<file path="src/rtl/upg_frame_loader_pkg.sv">
// upg_frame_loader_pkg: shared FSM states and frame header bit positions for the UART programmer path.
package upg_frame_loader_pkg;

    typedef enum logic [2:0] {
        S_IDLE,
        S_CNT_LO,
        S_CNT_HI,
        S_DATA,
        S_CSUM,
        S_DONE
    } state_t;

    localparam int HDR_TGT  = 0;
    localparam int HDR_LAST = 7;

endpackage

</file>
<file path="src/rtl/upg_frame_loader_if.sv">
// upg_frame_loader_if: UART byte input plus the upg_* memory programming port and status flags.
interface upg_frame_loader_if #(parameter int ADDR_W = 14);

    logic              rx_valid;
    logic [7:0]        rx_data;
    logic              wen;
    logic [ADDR_W:0]   adr;
    logic [31:0]       dat;
    logic              done;
    logic              err;
    logic              busy;

    modport master (output rx_valid, rx_data, input wen, adr, dat, done, err, busy);
    modport slave  (input rx_valid, rx_data, output wen, adr, dat, done, err, busy);

endinterface

</file>
<file path="src/rtl/upg_word_assembler.sv">
// upg_word_assembler: packs four bytes (first byte = bits[7:0]) into a 32-bit word.
module upg_word_assembler (
    input  logic        clk,
    input  logic        rst_n,
    input  logic [7:0]  data,
    input  logic        valid,
    input  logic        clear,
    output logic [31:0] word,
    output logic        word_valid
);

    logic [1:0]  lane;
    logic [23:0] sr;

    // word is complete in the cycle its 4th byte arrives; the caller registers it
    assign word       = {data, sr};
    assign word_valid = valid && lane == 2'd3;

    always_ff @(posedge clk or negedge rst_n) begin
        if (!rst_n) begin
            lane <= '0;
            sr   <= '0;
        end else if (clear) begin
            lane <= '0;
        end else if (valid) begin
            lane <= lane + 2'd1;
            sr   <= {data, sr[23:8]};
        end
    end

endmodule

</file>
<file path="src/rtl/upg_frame_loader.sv">
// upg_frame_loader: parses framed UART segments into word writes on the imem/dmem programming port.
module upg_frame_loader
    import upg_frame_loader_pkg::*;
#(
    parameter int ADDR_W         = 14,
    parameter int CNT_W          = 16,
    parameter int TIMEOUT_CYCLES = 1_000_000
) (
    input  logic               upg_clk,
    input  logic               upg_rstn,
    upg_frame_loader_if.slave  bus
);

    localparam int TW = $clog2(TIMEOUT_CYCLES + 1);

    state_t           state;
    logic             tgt;
    logic             last;
    logic [7:0]       cnt_lo;
    logic [7:0]       csum;
    logic [CNT_W+1:0] rem;
    logic [CNT_W-1:0] idx;
    logic [TW-1:0]    idle;
    logic [31:0]      word;
    logic             word_valid;
    logic             rx;
    logic             busy;
    logic             to;
    logic             ovf;

    assign rx       = bus.rx_valid;
    assign busy     = state != S_IDLE && state != S_DONE;
    assign to       = busy && !rx && idle == TW'(TIMEOUT_CYCLES - 1);
    assign ovf      = (idx >> ADDR_W) != '0;
    assign bus.busy = busy;

    upg_word_assembler u_asm (
        .clk        (upg_clk),
        .rst_n      (upg_rstn),
        .data       (bus.rx_data),
        .valid      (rx && state == S_DATA),
        .clear      (!busy || to),
        .word       (word),
        .word_valid (word_valid)
    );

    always_ff @(posedge upg_clk or negedge upg_rstn) begin
        if (!upg_rstn) begin
            state    <= S_IDLE;
            tgt      <= 1'b0;
            last     <= 1'b0;
            cnt_lo   <= '0;
            csum     <= '0;
            rem      <= '0;
            idx      <= '0;
            idle     <= '0;
            bus.wen  <= 1'b0;
            bus.adr  <= '0;
            bus.dat  <= '0;
            bus.done <= 1'b0;
            bus.err  <= 1'b0;
        end else begin
            bus.wen <= word_valid && !ovf;
            idle    <= rx ? '0 : busy ? idle + TW'(1) : idle;
            if (word_valid) begin
                idx <= idx + CNT_W'(1);
                if (ovf) bus.err <= 1'b1;
                else begin
                    bus.dat <= word;
                    bus.adr <= {tgt, idx[ADDR_W-1:0]};
                end
            end
            if (to) begin
                state   <= S_IDLE;
                bus.err <= 1'b1;
            end else if (rx) begin
                case (state)
                    S_IDLE: begin
                        tgt   <= bus.rx_data[HDR_TGT];
                        last  <= bus.rx_data[HDR_LAST];
                        idx   <= '0;
                        csum  <= '0;
                        state <= S_CNT_LO;
                    end
                    S_CNT_LO: begin
                        cnt_lo <= bus.rx_data;
                        state  <= S_CNT_HI;
                    end
                    S_CNT_HI: begin
                        rem   <= (CNT_W+2)'({bus.rx_data, cnt_lo}) << 2;
                        state <= {bus.rx_data, cnt_lo} == 16'd0 ? S_CSUM : S_DATA;
                    end
                    S_DATA: begin
                        csum  <= csum ^ bus.rx_data;
                        rem   <= rem - (CNT_W+2)'(1);
                        state <= rem == (CNT_W+2)'(1) ? S_CSUM : S_DATA;
                    end
                    S_CSUM: begin
                        // a bad checksum forces a resend; words already written are left in place
                        state    <= (csum == bus.rx_data && last) ? S_DONE : S_IDLE;
                        bus.done <= csum == bus.rx_data && last;
                        bus.err  <= bus.err || csum != bus.rx_data;
                    end
                    default: ;
                endcase
            end
        end
    end

endmodule

</file>
<file path="src/flat_wrapper.sv">
// flat-port wrapper written by rule: the top's interface ports become plain ports
module upg_frame_loader_flat import upg_frame_loader_pkg::*;
#(
    parameter int ADDR_W         = 14,
    parameter int CNT_W          = 16,
    parameter int TIMEOUT_CYCLES = 1_000_000
)
  (upg_clk, upg_rstn, bus_rx_valid, bus_rx_data, bus_wen, bus_adr, bus_dat, bus_done, bus_err, bus_busy);
  upg_frame_loader_if #(.ADDR_W(ADDR_W)) bus_i ();
  input  logic upg_clk;
  input  logic upg_rstn;
  input wire logic [$bits(bus_i.rx_valid)-1:0] bus_rx_valid;
  input wire logic [$bits(bus_i.rx_data)-1:0] bus_rx_data;
  output wire logic [$bits(bus_i.wen)-1:0] bus_wen;
  output wire logic [$bits(bus_i.adr)-1:0] bus_adr;
  output wire logic [$bits(bus_i.dat)-1:0] bus_dat;
  output wire logic [$bits(bus_i.done)-1:0] bus_done;
  output wire logic [$bits(bus_i.err)-1:0] bus_err;
  output wire logic [$bits(bus_i.busy)-1:0] bus_busy;
  assign bus_i.rx_valid = bus_rx_valid;
  assign bus_i.rx_data = bus_rx_data;
  assign bus_wen = bus_i.wen;
  assign bus_adr = bus_i.adr;
  assign bus_dat = bus_i.dat;
  assign bus_done = bus_i.done;
  assign bus_err = bus_i.err;
  assign bus_busy = bus_i.busy;
  upg_frame_loader #(.ADDR_W(ADDR_W), .CNT_W(CNT_W), .TIMEOUT_CYCLES(TIMEOUT_CYCLES)) u_core (.upg_clk(upg_clk), .upg_rstn(upg_rstn), .bus(bus_i));
endmodule
</file>
<file path="config.mk">
export PLATFORM = asap7
export DESIGN_NAME = upg_frame_loader_flat
export DESIGN_NICKNAME = d
export VERILOG_FILES = /design/src/rtl/upg_frame_loader_pkg.sv /design/src/rtl/upg_frame_loader_if.sv /design/src/rtl/upg_word_assembler.sv /design/src/rtl/upg_frame_loader.sv /design/src/flat_wrapper.sv
export SDC_FILE = /design/constraint.sdc
export NUM_CORES = 1
export LEC_CHECK = 0
export ABC_AREA = 1
export BUFFER_PORTS_ARGS = -buffer_cell BUFx2_ASAP7_75t_R
export CORE_ASPECT_RATIO = 0.5
export CORE_MARGIN = 1.5
export CORE_UTILIZATION = 66
export CORNER = BC
export DETAILED_ROUTE_END_ITERATION = 8
export GPL_TIMING_DRIVEN = 0
export MAX_ROUTING_LAYER = M5
export PLACE_DENSITY = 0.88
export SYNTH_ARGS = -nofsm -noshare
export SYNTH_HDL_FRONTEND = slang
export SYNTH_SLANG_ARGS = --single-unit
export TNS_END_PERCENT = 5
</file>
<file path="constraint.sdc">
# times in ps, capacitances in fF
create_clock -name upg_clk -period 360 [get_ports upg_clk]
set_input_delay 54 -clock upg_clk [delete_from_list [all_inputs] [get_ports upg_clk]]
set_output_delay 54 -clock upg_clk [all_outputs]
set_load 2 [all_outputs]
</file>
==> results_dict.tcl, run 1 <==
set metrics [dict create \
    status "finished clean" \
    post-place-ws_ps 119.7 \
    htreeDepth 4 \
    end_kind "output pin" \
    die_y_um 12.44 \
    path_class "reg2out" \
    ys_types 34 \
    worstSetupStartpointType "register" \
    worstMarginPinSlew_ps 109.6 \
    r2r_slack_ps 111 \
    place_hpwl_um 1619 \
    max_freq_mhz 3318 \
    ant_nets 0 \
    row_count 34 \
    synthTopCellsByArea "DFFASRHQNx1 49%, NOR2x1 10%, AO21x1 7.7%" \
    ys_ff_latch 151 \
    fin_nets 1083 \
    syn_area_per_cell_um2 0.1401 \
    cts_resized 0 \
    slew_headroom 0.6576 \
    wl_per_cell_um 1.890 \
    cp_max_fo 10 \
    cp.arrival_ps 247 \
    io_pins 62 \
    diodes 0 \
    die-area_um2 272.3 \
    clkTransAtPathRegs_ps 13 \
    drive_gt1_frac 0.1811 \
    reg2reg_from "u_core.state[0]" \
    use_m3 0.2058 \
    ff2ff_path_depth 9 \
    clockRootBuffer "BUFx4" \
    p_per_area_mw_per_mm2 16690 \
    grtUsagem4 0.02225 \
    firstDrtPassIters 4 \
    drt-total-wl_um 2173 \
    synth-seq-area-share 0.4864 \
    slew_violations 0 \
    grt_max_degree 65 \
    vias_per_cell 6.886 \
    setup_violations 0 \
    grt.busiest_layer "M2" \
    total_power_w 0.002272 \
    p_leak_nw 66.07 \
    grt_pass1_vias 7291 \
    post-cts-setup-buffer-count 0 \
    final.setup.worst_slack_ps 58.62 \
    vias 7919 \
    core_area_um2 173.0 \
    cts_buffer_depth 2 \
    reg2reg_to "u_core.bus.dat[26]" \
    critical_path_required_ps 306 \
    hold_path_class "in2async" \
    cts_buffers 17 \
    grt_pass1_wl_um 3552 \
    synth-main-ff-cell "DFFASRHQNx1" \
    cts_tree "done" \
    placed_cells 1120 \
    yosysTopAreaCellShare 0.4864 \
    yosysTopAreaCell "DFFASRHQNx1" \
    drtIter0Drc 210 \
    final_util 0.7870 \
    ys_async_sr_fraction 1.000 \
    insertion_delay_ps 64 \
    port-buffer-count 60 \
    fill_cells 807 \
    finalHoldViolCount 0 \
    rsz0062_at_grt "no" \
    final-instance-count-excl-fill 1150 \
    finalCriticalPeriod_ps 301.4 \
    finClkSkew_ps 4.686 \
    fin_tns_setup_ps 0 \
    synth_cells 840 \
    syn_area_um2 117.7 \
    maxCapViolations 0 \
    die_x_um 21.88 \
    use_m2 0.2401 \
    route.detailed.drc 0 \
    period_share 0.8372 \
    gp_congestion 0.6220 \
    grt_overflow 0 \
    vdd_drop_max_mv 5.982 \
    ys_warn_count 1 \
    syn2layout_area_growth_pct 15.68 \
    start_util 0.6803 \
    grt_usage 0.1312 \
    clkSinkCount 151 \
    hold_buffers 1 \
]
per-stage QoR:
stage	instance area, um^2	hold WS [ps]
detailed placement	131.3	39.78
floorplan	124.3	37.10
global placement	130.6	39.16
CTS	136.1	9.911
finish	136.1	9.052
global route	136.1	9.109
final cells by class:
class / instances / area [um^2] / share of cell area
plain buffers: 28 / 3.003 / 0.02206
clock buffers: 20 / 4.010 / 0.02945
clock inverters: 9 / 0.8019 / 0.005890
inverters: 137 / 6.051 / 0.04444
multi-input cells: 523 / 51.35 / 0.3772
flip-flops and latches: 151 / 57.24 / 0.4204
well taps: 68 / 1.983 / 0.01456
tie cells: 151 / 6.605 / 0.04851
repair buffers: 63 / 5.103 / 0.03748
critical path: stages, from the launching register on:
cell,delay (ps)
DFFASRHQNx1,59
INVx3,19
NAND2x2,15
NAND2x1,16
NOR2x2,22
INVx2,27
BUFx2,22
worst max path at each step:
| stage | start | endpoint | slack [ps] | cells past startpoint |
|---|---|---|---|---|
| detailed placement | u_core.state[0] | u_core.bus.dat[29] | 120 | 9 |
| global placement | upg_rstn | u_core.bus.adr[8] | 112 | 1 |
| floorplan | u_core.state[0] | u_core.idx[11] | 142 | 9 |
| finish | u_core.state[0] | bus_busy | 59 | 6 |
| global route | u_core.state[0] | bus_busy | 49 | 6 |
| CTS | u_core.state[0] | bus_busy | 60 | 6 |
power by group:
part	leakage, nW	switching, W	internal [W]
clock network	4.42	0.000255	0.000327
logic	45.5	0.000466	0.000346
registers	16.2	0.000147	0.000731
sequential cells by signal, summed over array words and instances (netlist names):
name / flops
u_core.bus.dat: 32
u_core.u_asm.sr: 24
u_core.idle: 20
u_core.rem: 18
u_core.idx: 16
u_core.bus.adr: 15
u_core.cnt_lo: 8
u_core.csum: 8
u_core.state: 3
u_core.u_asm.lane: 2
u_core.bus.done: 1
u_core.bus.err: 1
u_core.bus.wen: 1
u_core.last: 1
u_core.tgt: 1
kinds of logic after synthesis:
group | after synthesis | share of synthesized area
flops | 151 | 0.4864
xor+xnor | 12 | 0.01635
other cells | 1 | 0.0003717
buf+inv | 165 | 0.07693
simple gates | 327 | 0.2633
compound gates | 184 | 0.1567
layer usage:
| metal | wire, um | part of all wire |
|---|---|---|
| M6 | 0 | 0 |
| M5 | 61 | 0.028 |
| M7 | 0 | 0 |
| M4 | 283 | 0.13 |
| M3 | 1068 | 0.49 |
| M2 | 760 | 0.35 |
synthesized netlist by cell type, types with 3 or more instances:
| master | count |
|---|---|
| AND2x2 | 23 |
| AND3x1 | 32 |
| AND4x1 | 8 |
| AO21x1 | 103 |
| AO22x1 | 3 |
| AOI21x1 | 16 |
| BUFx12f | 4 |
| BUFx2 | 18 |
| BUFx3 | 4 |
| DFFASRHQNx1 | 151 |
| INVx1 | 134 |
| NAND2x1 | 80 |
| NAND2x2 | 5 |
| NAND3x1 | 13 |
| NOR2x1 | 139 |
| NOR2x2 | 3 |
| NOR3x1 | 8 |
| OA21x2 | 26 |
| OAI21x1 | 29 |
| OR2x2 | 3 |
| OR4x1 | 10 |
| XOR2x2 | 10 |
placed cells by master, fill, tap and decap left out, types with 2 or more instances in the layout:
cell type      n
DFFASRHQNx1  151
TIEHIx1      151
NOR2x1       139
INVx1        134
AO21x1       103
NAND2x1       80
BUFx2         78
AND3x1        32
OAI21x1       29
OA21x2        26
AND2x2        23
AOI21x1       16
BUFx10        16
NAND3x1       13
OR4x1         10
XOR2x2        10
NOR3x1         8
AND4x1         8
NAND2x2        5
BUFx3          5
BUFx12f        4
INVx4          4
INVx3          3
NOR2x2         3
OR2x2          3
AO22x1         3
INVx5          3
INVx2          2
BUFx6f         2
AOI211x1       2
AOI22x1        2
XNOR2x2        2
OR3x1          2
BUFx12         2
BUFx16f        2
(Power assumes the default switching activity.)
==> run 2: changes to the inputs <==
--- a/config.mk
+++ b/config.mk
@@ -9,12 +9,12 @@
 export BUFFER_PORTS_ARGS = -buffer_cell BUFx2_ASAP7_75t_R
 export CORE_ASPECT_RATIO = 0.5
 export CORE_MARGIN = 1.5
-export CORE_UTILIZATION = 66
+export CORE_UTILIZATION = 61
 export CORNER = BC
 export DETAILED_ROUTE_END_ITERATION = 8
 export GPL_TIMING_DRIVEN = 0
 export MAX_ROUTING_LAYER = M5
-export PLACE_DENSITY = 0.88
+export PLACE_DENSITY = 0.82
 export SYNTH_ARGS = -nofsm -noshare
 export SYNTH_HDL_FRONTEND = slang
 export SYNTH_SLANG_ARGS = --single-unit
==> constraint.sdc (replaced) <==
# times in ps, capacitances in fF
create_clock -name upg_clk -period 280 [get_ports upg_clk]
set_input_delay 42 -clock upg_clk [delete_from_list [all_inputs] [get_ports upg_clk]]
set_output_delay 42 -clock upg_clk [all_outputs]
set_load 2 [all_outputs]
==> run 2 against run 1 <==
The run now ends with negative hold slack unresolved; critical path depth unchanged; cell count increased by 0.96%; sequential cell count unchanged; clock power increased by 37%; largest cell class unchanged; highest routed layer unchanged.
==> results_dict.tcl, run 2 (same netlist as run 1, synthesis figures left out) <==
set metrics [dict create \
    status "finished, violations left" \
    violations "negative hold slack" \
    start_util 0.6353 \
    p_seq_frac 0.378 \
    cp.arrival_ps 226 \
    insertion_delay_ps 65 \
    cts_buffers 17 \
    die_y_um 12.82 \
    dr_wl_m3_um 1076 \
    total_power_w 0.002979 \
    finalHoldViolCount 2 \
    port-buffer-count 60 \
    share_comb_of_total_power 0.354 \
    final.setup.worst_slack_ps 11.54 \
    pwr-share-clk 0.268 \
    setup_violations 0 \
    largest_reg_flops 32 \
    wl_per_cell_um 1.922 \
    most-common-layout-cells "151 x DFFASRHQNx1, 151 x TIEHIx1, 139 x NOR2x1" \
    row_count 35 \
    slew_headroom 0.5968 \
    path_class "reg2out" \
    grt_max_degree 61 \
    slew_violations 0 \
    rsz0062_at_grt "no" \
    drt-total-wl_um 2232 \
    drtIter0Drc 252 \
    period_share 0.9588 \
    wl_m2_um 824 \
    switching_power_w 0.001145 \
    clkTransAtPathRegs_ps 13 \
    fill_cells 941 \
    fin_nets 1089 \
    firstDrtPassIters 4 \
    p_per_area_mw_per_mm2 21630 \
    ant_nets 0 \
    critical_path_required_ps 238 \
    grt_pass1_vias 7447 \
    grt_usage 0.1258 \
    worstMarginPinSlew_ps 129.0 \
    core_area_um2 185.2 \
    hold_path_class "in2async" \
    route.detailed.drc 0 \
    cp_max_fo 10 \
    swShare 0.3843 \
    die-area_um2 290.3 \
    p_leak_nw 66.93 \
    worstSetupStartpointType "register" \
    maxCapViolations 0 \
    cts_tree "done" \
    post-place-ws_ps 40.54 \
    vias_per_cell 6.883 \
    final_util 0.7434 \
    max_freq_mhz 3725 \
    place_hpwl_um 1642 \
    diodes 0 \
    intPower_w 0.001834 \
    clkSinkCount 151 \
    reg_top3 "u_core.bus.dat x32, u_core.u_asm.sr x24, u_core.idle x20" \
    clockRootBuffer "BUFx4" \
    drive_gt1_frac 0.1879 \
    vias 7991 \
    vdd_drop_max_mv 7.568 \
    grt_pass1_wl_um 3651 \
    io_pins 62 \
    fin_hold_ws_ps -1.857 \
    finalCriticalPeriod_ps 268.5 \
    grt_overflow 0 \
    end_kind "output pin" \
    die_x_um 22.64 \
    htreeDepth 4 \
    regMostFlops "u_core.bus.dat" \
    startpoint "u_core.state[0]" \
    cts_buffer_depth 2 \
    syn2layout_area_growth_pct 17.01 \
    finClkSkew_ps 4.772 \
    wl_m4_um 273 \
    reg2reg_from "u_core.state[2]" \
    gp_congestion 0.6333 \
    fin_tns_setup_ps 0 \
]
[run 2: changes by cell type in the layout (fill, tap and decap cells not counted), sizes merged]
cell	change
BUF	+8
CKINVDC	+3
INV	-2
[run 2: final cells by class]
type,count,area [um^2],area share
plain buffers,28,3.003,0.02181
clock buffers,22,4.214,0.03060
clock inverters,10,1.604,0.01165
inverters,137,6.065,0.04404
multi-input cells,523,51.35,0.3729
flip-flops and latches,151,57.24,0.4157
well taps,70,2.041,0.01482
tie cells,151,6.605,0.04796
repair buffers,69,5.584,0.04055
[run 2: per-stage QoR]
| stage | std cells | instance area, um^2 |
|---|---|---|
| after floorplan | 990 | 124.3 |
| after global placement | 1120 | 130.7 |
| after detailed placement | 1122 | 131.3 |
| after CTS | 1159 | 137.5 |
| after global routing | 1161 | 137.7 |
| final | 1161 | 137.7 |
[run 2: what timing repair did]
action                                  CTS  global route
endpoints found under the setup margin    1             1
setup buffers                             1             2
hold buffers                              4             0
endpoints found under the hold margin    45             0
resized for setup                         0             1
[run 2: path summary, 6_finish.rpt]
kind,to,slack (ps),depth (start not counted)
min in group upg_clk,u_core.cnt_lo[2],2,2
max in group asynchronous,u_core.bus.wen,151,4
hold / removal,u_core.rem[7],-2,2
setup / recovery,bus_busy,12,6
hold reg to reg,u_core.rem[14],40,1
setup reg to reg,u_core.rem[8],36,8
[run 2: worst max-delay path, cell delays in order (launching register included)]
cell and delay [ps]:
DFFASRHQNx1 49, INVx3 16, NAND2x2 14, NAND2x1 16, NOR2x2 23, INVx3 21
BUFx2 20
[run 2: power groups by stage]
stage | logic (W) | registers, W | clock network [W]
final | 0.00106 | 0.00113 | 0.000798
after global routing | 0.00110 | 0.00114 | 0.000829
after CTS | 0.00105 | 0.00113 | 0.000802
after detailed placement | 0.00104 | 0.00114 | 0
after global placement | 0.00102 | 0.00114 | 0
after floorplan | 0.000871 | 0.00112 | 0
[run 2: routing by layer]
| metal | share of wire | up-vias | global-route usage |
|---|---|---|---|
| M3 | 0.48 | 576 | 0.1899 |
| M4 | 0.12 | 67 | 0.02703 |
| M6 | 0 | 0 | - |
| M1 | - | 2978 | - |
| M5 | 0.026 | 0 | 0.02147 |
| M2 | 0.37 | 4370 | 0.2348 |
| M7 | 0 | - | - |
==> run 3: changes to the inputs <==
--- a/config.mk
+++ b/config.mk
@@ -12,9 +12,10 @@
 export CORE_UTILIZATION = 61
 export CORNER = BC
 export DETAILED_ROUTE_END_ITERATION = 8
+export GPL_ROUTABILITY_DRIVEN = 0
 export GPL_TIMING_DRIVEN = 0
 export MAX_ROUTING_LAYER = M5
-export PLACE_DENSITY = 0.82
+export PLACE_DENSITY = 0.88
 export SYNTH_ARGS = -nofsm -noshare
 export SYNTH_HDL_FRONTEND = slang
 export SYNTH_SLANG_ARGS = --single-unit
==> run 3 against run 2 <==
The flow now finishes without violations; core utilization unchanged; critical path depth unchanged; cell count unchanged; critical path type unchanged; largest cell class unchanged; largest power group unchanged; highest routed layer unchanged.
==> results_dict.tcl, run 3 (same netlist as run 1, synthesis figures left out) <==
set metrics [dict create \
    status "finished clean" \
    grt_pass1_wl_um 3624 \
    cp_max_fo 10 \
    route.detailed.drc 0 \
    total_power_w 0.002973 \
    finalCriticalPeriod_ps 268.0 \
    finClkSkew_ps 4.558 \
    slew_headroom 0.6256 \
    drt-total-wl_um 2211 \
    grt_pass1_vias 7325 \
    die-area_um2 290.3 \
    reg2reg_from "u_core.state[2]" \
    most-common-layout-cells "151 x DFFASRHQNx1, 151 x TIEHIx1, 139 x NOR2x1" \
    fin_nets 1089 \
    die_x_um 22.64 \
    critical_path_required_ps 238 \
    insertion_delay_ps 64 \
    cp.arrival_ps 226 \
    row_count 35 \
    regMostFlops "u_core.bus.dat" \
    end_kind "output pin" \
    cts_tree "done" \
    drtIter0Drc 215 \
    fin_tns_setup_ps 0 \
    max_freq_mhz 3731 \
    cp_slowest_cell "DFFASRHQNx1" \
    wl_per_cell_um 1.904 \
    clkSinkCount 151 \
    vdd_drop_max_mv 7.539 \
    grtUsagem4 0.02569 \
    slew_violations 0 \
    crit_top_cell "INVx3" \
    clkTransAtPathRegs_ps 12 \
    fin_hold_ws_ps 3.344 \
    startpoint "u_core.state[0]" \
    period_share 0.9571 \
    hold_path_class "in2reg" \
    io_pins 62 \
    port-buffer-count 60 \
    p_per_area_mw_per_mm2 21590 \
    place_hpwl_um 1605 \
    final_util 0.7434 \
    worstMarginPinSlew_ps 119.8 \
    die_y_um 12.82 \
    vias_per_cell 6.879 \
    grt_overflow 0 \
    largest_reg_flops 32 \
    grt_max_degree 64 \
    worstSetupStartpointType "register" \
    syn2layout_area_growth_pct 17.01 \
    clockRootBuffer "BUFx4" \
    crit_chain "INVx3 > NAND2x2 > NAND2x1 > NOR2x2 > INVx3 > BUFx2" \
    grt.busiest_layer "M2" \
    diodes 0 \
    path_class "reg2out" \
    p_leak_nw 66.80 \
    firstDrtPassIters 4 \
    use_m3 0.1954 \
    ant_nets 0 \
    setup_violations 0 \
    htreeDepth 4 \
    cp_slowest_stage_delay_ps 49 \
    vias 7987 \
    hp-start "bus_rx_data[2]" \
    reg_top3 "u_core.bus.dat x32, u_core.u_asm.sr x24, u_core.idle x20" \
    cts_buffers 17 \
    drive_gt1_frac 0.1879 \
    core_area_um2 185.2 \
    grt_usage 0.1250 \
    cts_buffer_depth 2 \
    maxCapViolations 0 \
    use_m2 0.2246 \
    finalHoldViolCount 0 \
    start_util 0.6353 \
    rsz0062_at_grt "no" \
]
## run 3: cell count changes in the layout (fill, tap and decap cells not counted)
cell | previous run | this run
BUFx12 | 3 | 1
CKINVDCx6p67 | 0 | 1
INVx5 | 4 | 3
BUFx3 | 8 | 7
INVx3 | 4 | 3
INVx4 | 1 | 3
CKINVDCx5p33 | 3 | 2
BUFx8 | 0 | 3
## run 3: per-layer routing
layer  up-vias  routed length [um]
M4          76                 256
M3         581                1105
M5           0                  63
M1        2978                   -
M2        4352                 785
M6           0                   0
M7           -                   0
## run 3: worst max-delay path: cells and delay by family (launching register included)
| family | cells | cell delay, ps |
|---|---|---|
| buffers and inverters | 3 | 57 |
| AND/OR/NAND/NOR | 3 | 53 |
| flip-flops | 1 | 49 |
## run 3: cell type report
| class | count | area (um^2) |
|---|---|---|
| fillers | 848 | 47.53 |
| well taps | 70 | 2.041 |
| clock buffers | 22 | 4.199 |
| plain buffers | 28 | 3.003 |
| clock inverters | 10 | 1.633 |
| tie cells | 151 | 6.605 |
| repair buffers | 69 | 5.570 |
| inverters | 137 | 6.065 |
| flip-flops and latches | 151 | 57.24 |
| multi-input cells | 523 | 51.35 |
## run 3: worst paths after layout
check,slack (ps),end,cells after the start
hold reg to reg,40,u_core.rem[14],1
setup reg to reg,39,u_core.rem[8],8
max in group asynchronous,158,u_core.bus.dat[10],5
hold / removal,3,u_core.rem[12],3
min in group asynchronous,9,u_core.cnt_lo[4],3
setup / recovery,12,bus_busy,6
## run 3: repair_timing
item,in CTS,in global routing
setup buffers,2,0
hold buffers,4,1
endpoints found under the setup margin,1,1
resized for setup,0,1
pin swaps,0,0
endpoints found under the hold margin,46,1
## run 3: where the power goes
group | switching (W) | internal, W | total (W)
clock | 0.000351 | 0.000440 | 0.000791
combinational | 0.000606 | 0.000450 | 0.00106
sequential | 0.000187 | 0.000940 | 0.00113
total | 0.00114 | 0.00183 | 0.00297
## run 3: stage by stage
stage,setup WS (ps),cells,cell area [um^2]
finish,12.01,1161,137.7
global route,0.5799,1161,137.7
CTS,5.640,1160,137.6
detailed placement,40.06,1122,131.3
global placement,41.65,1120,130.7
floorplan,62.41,990,124.3
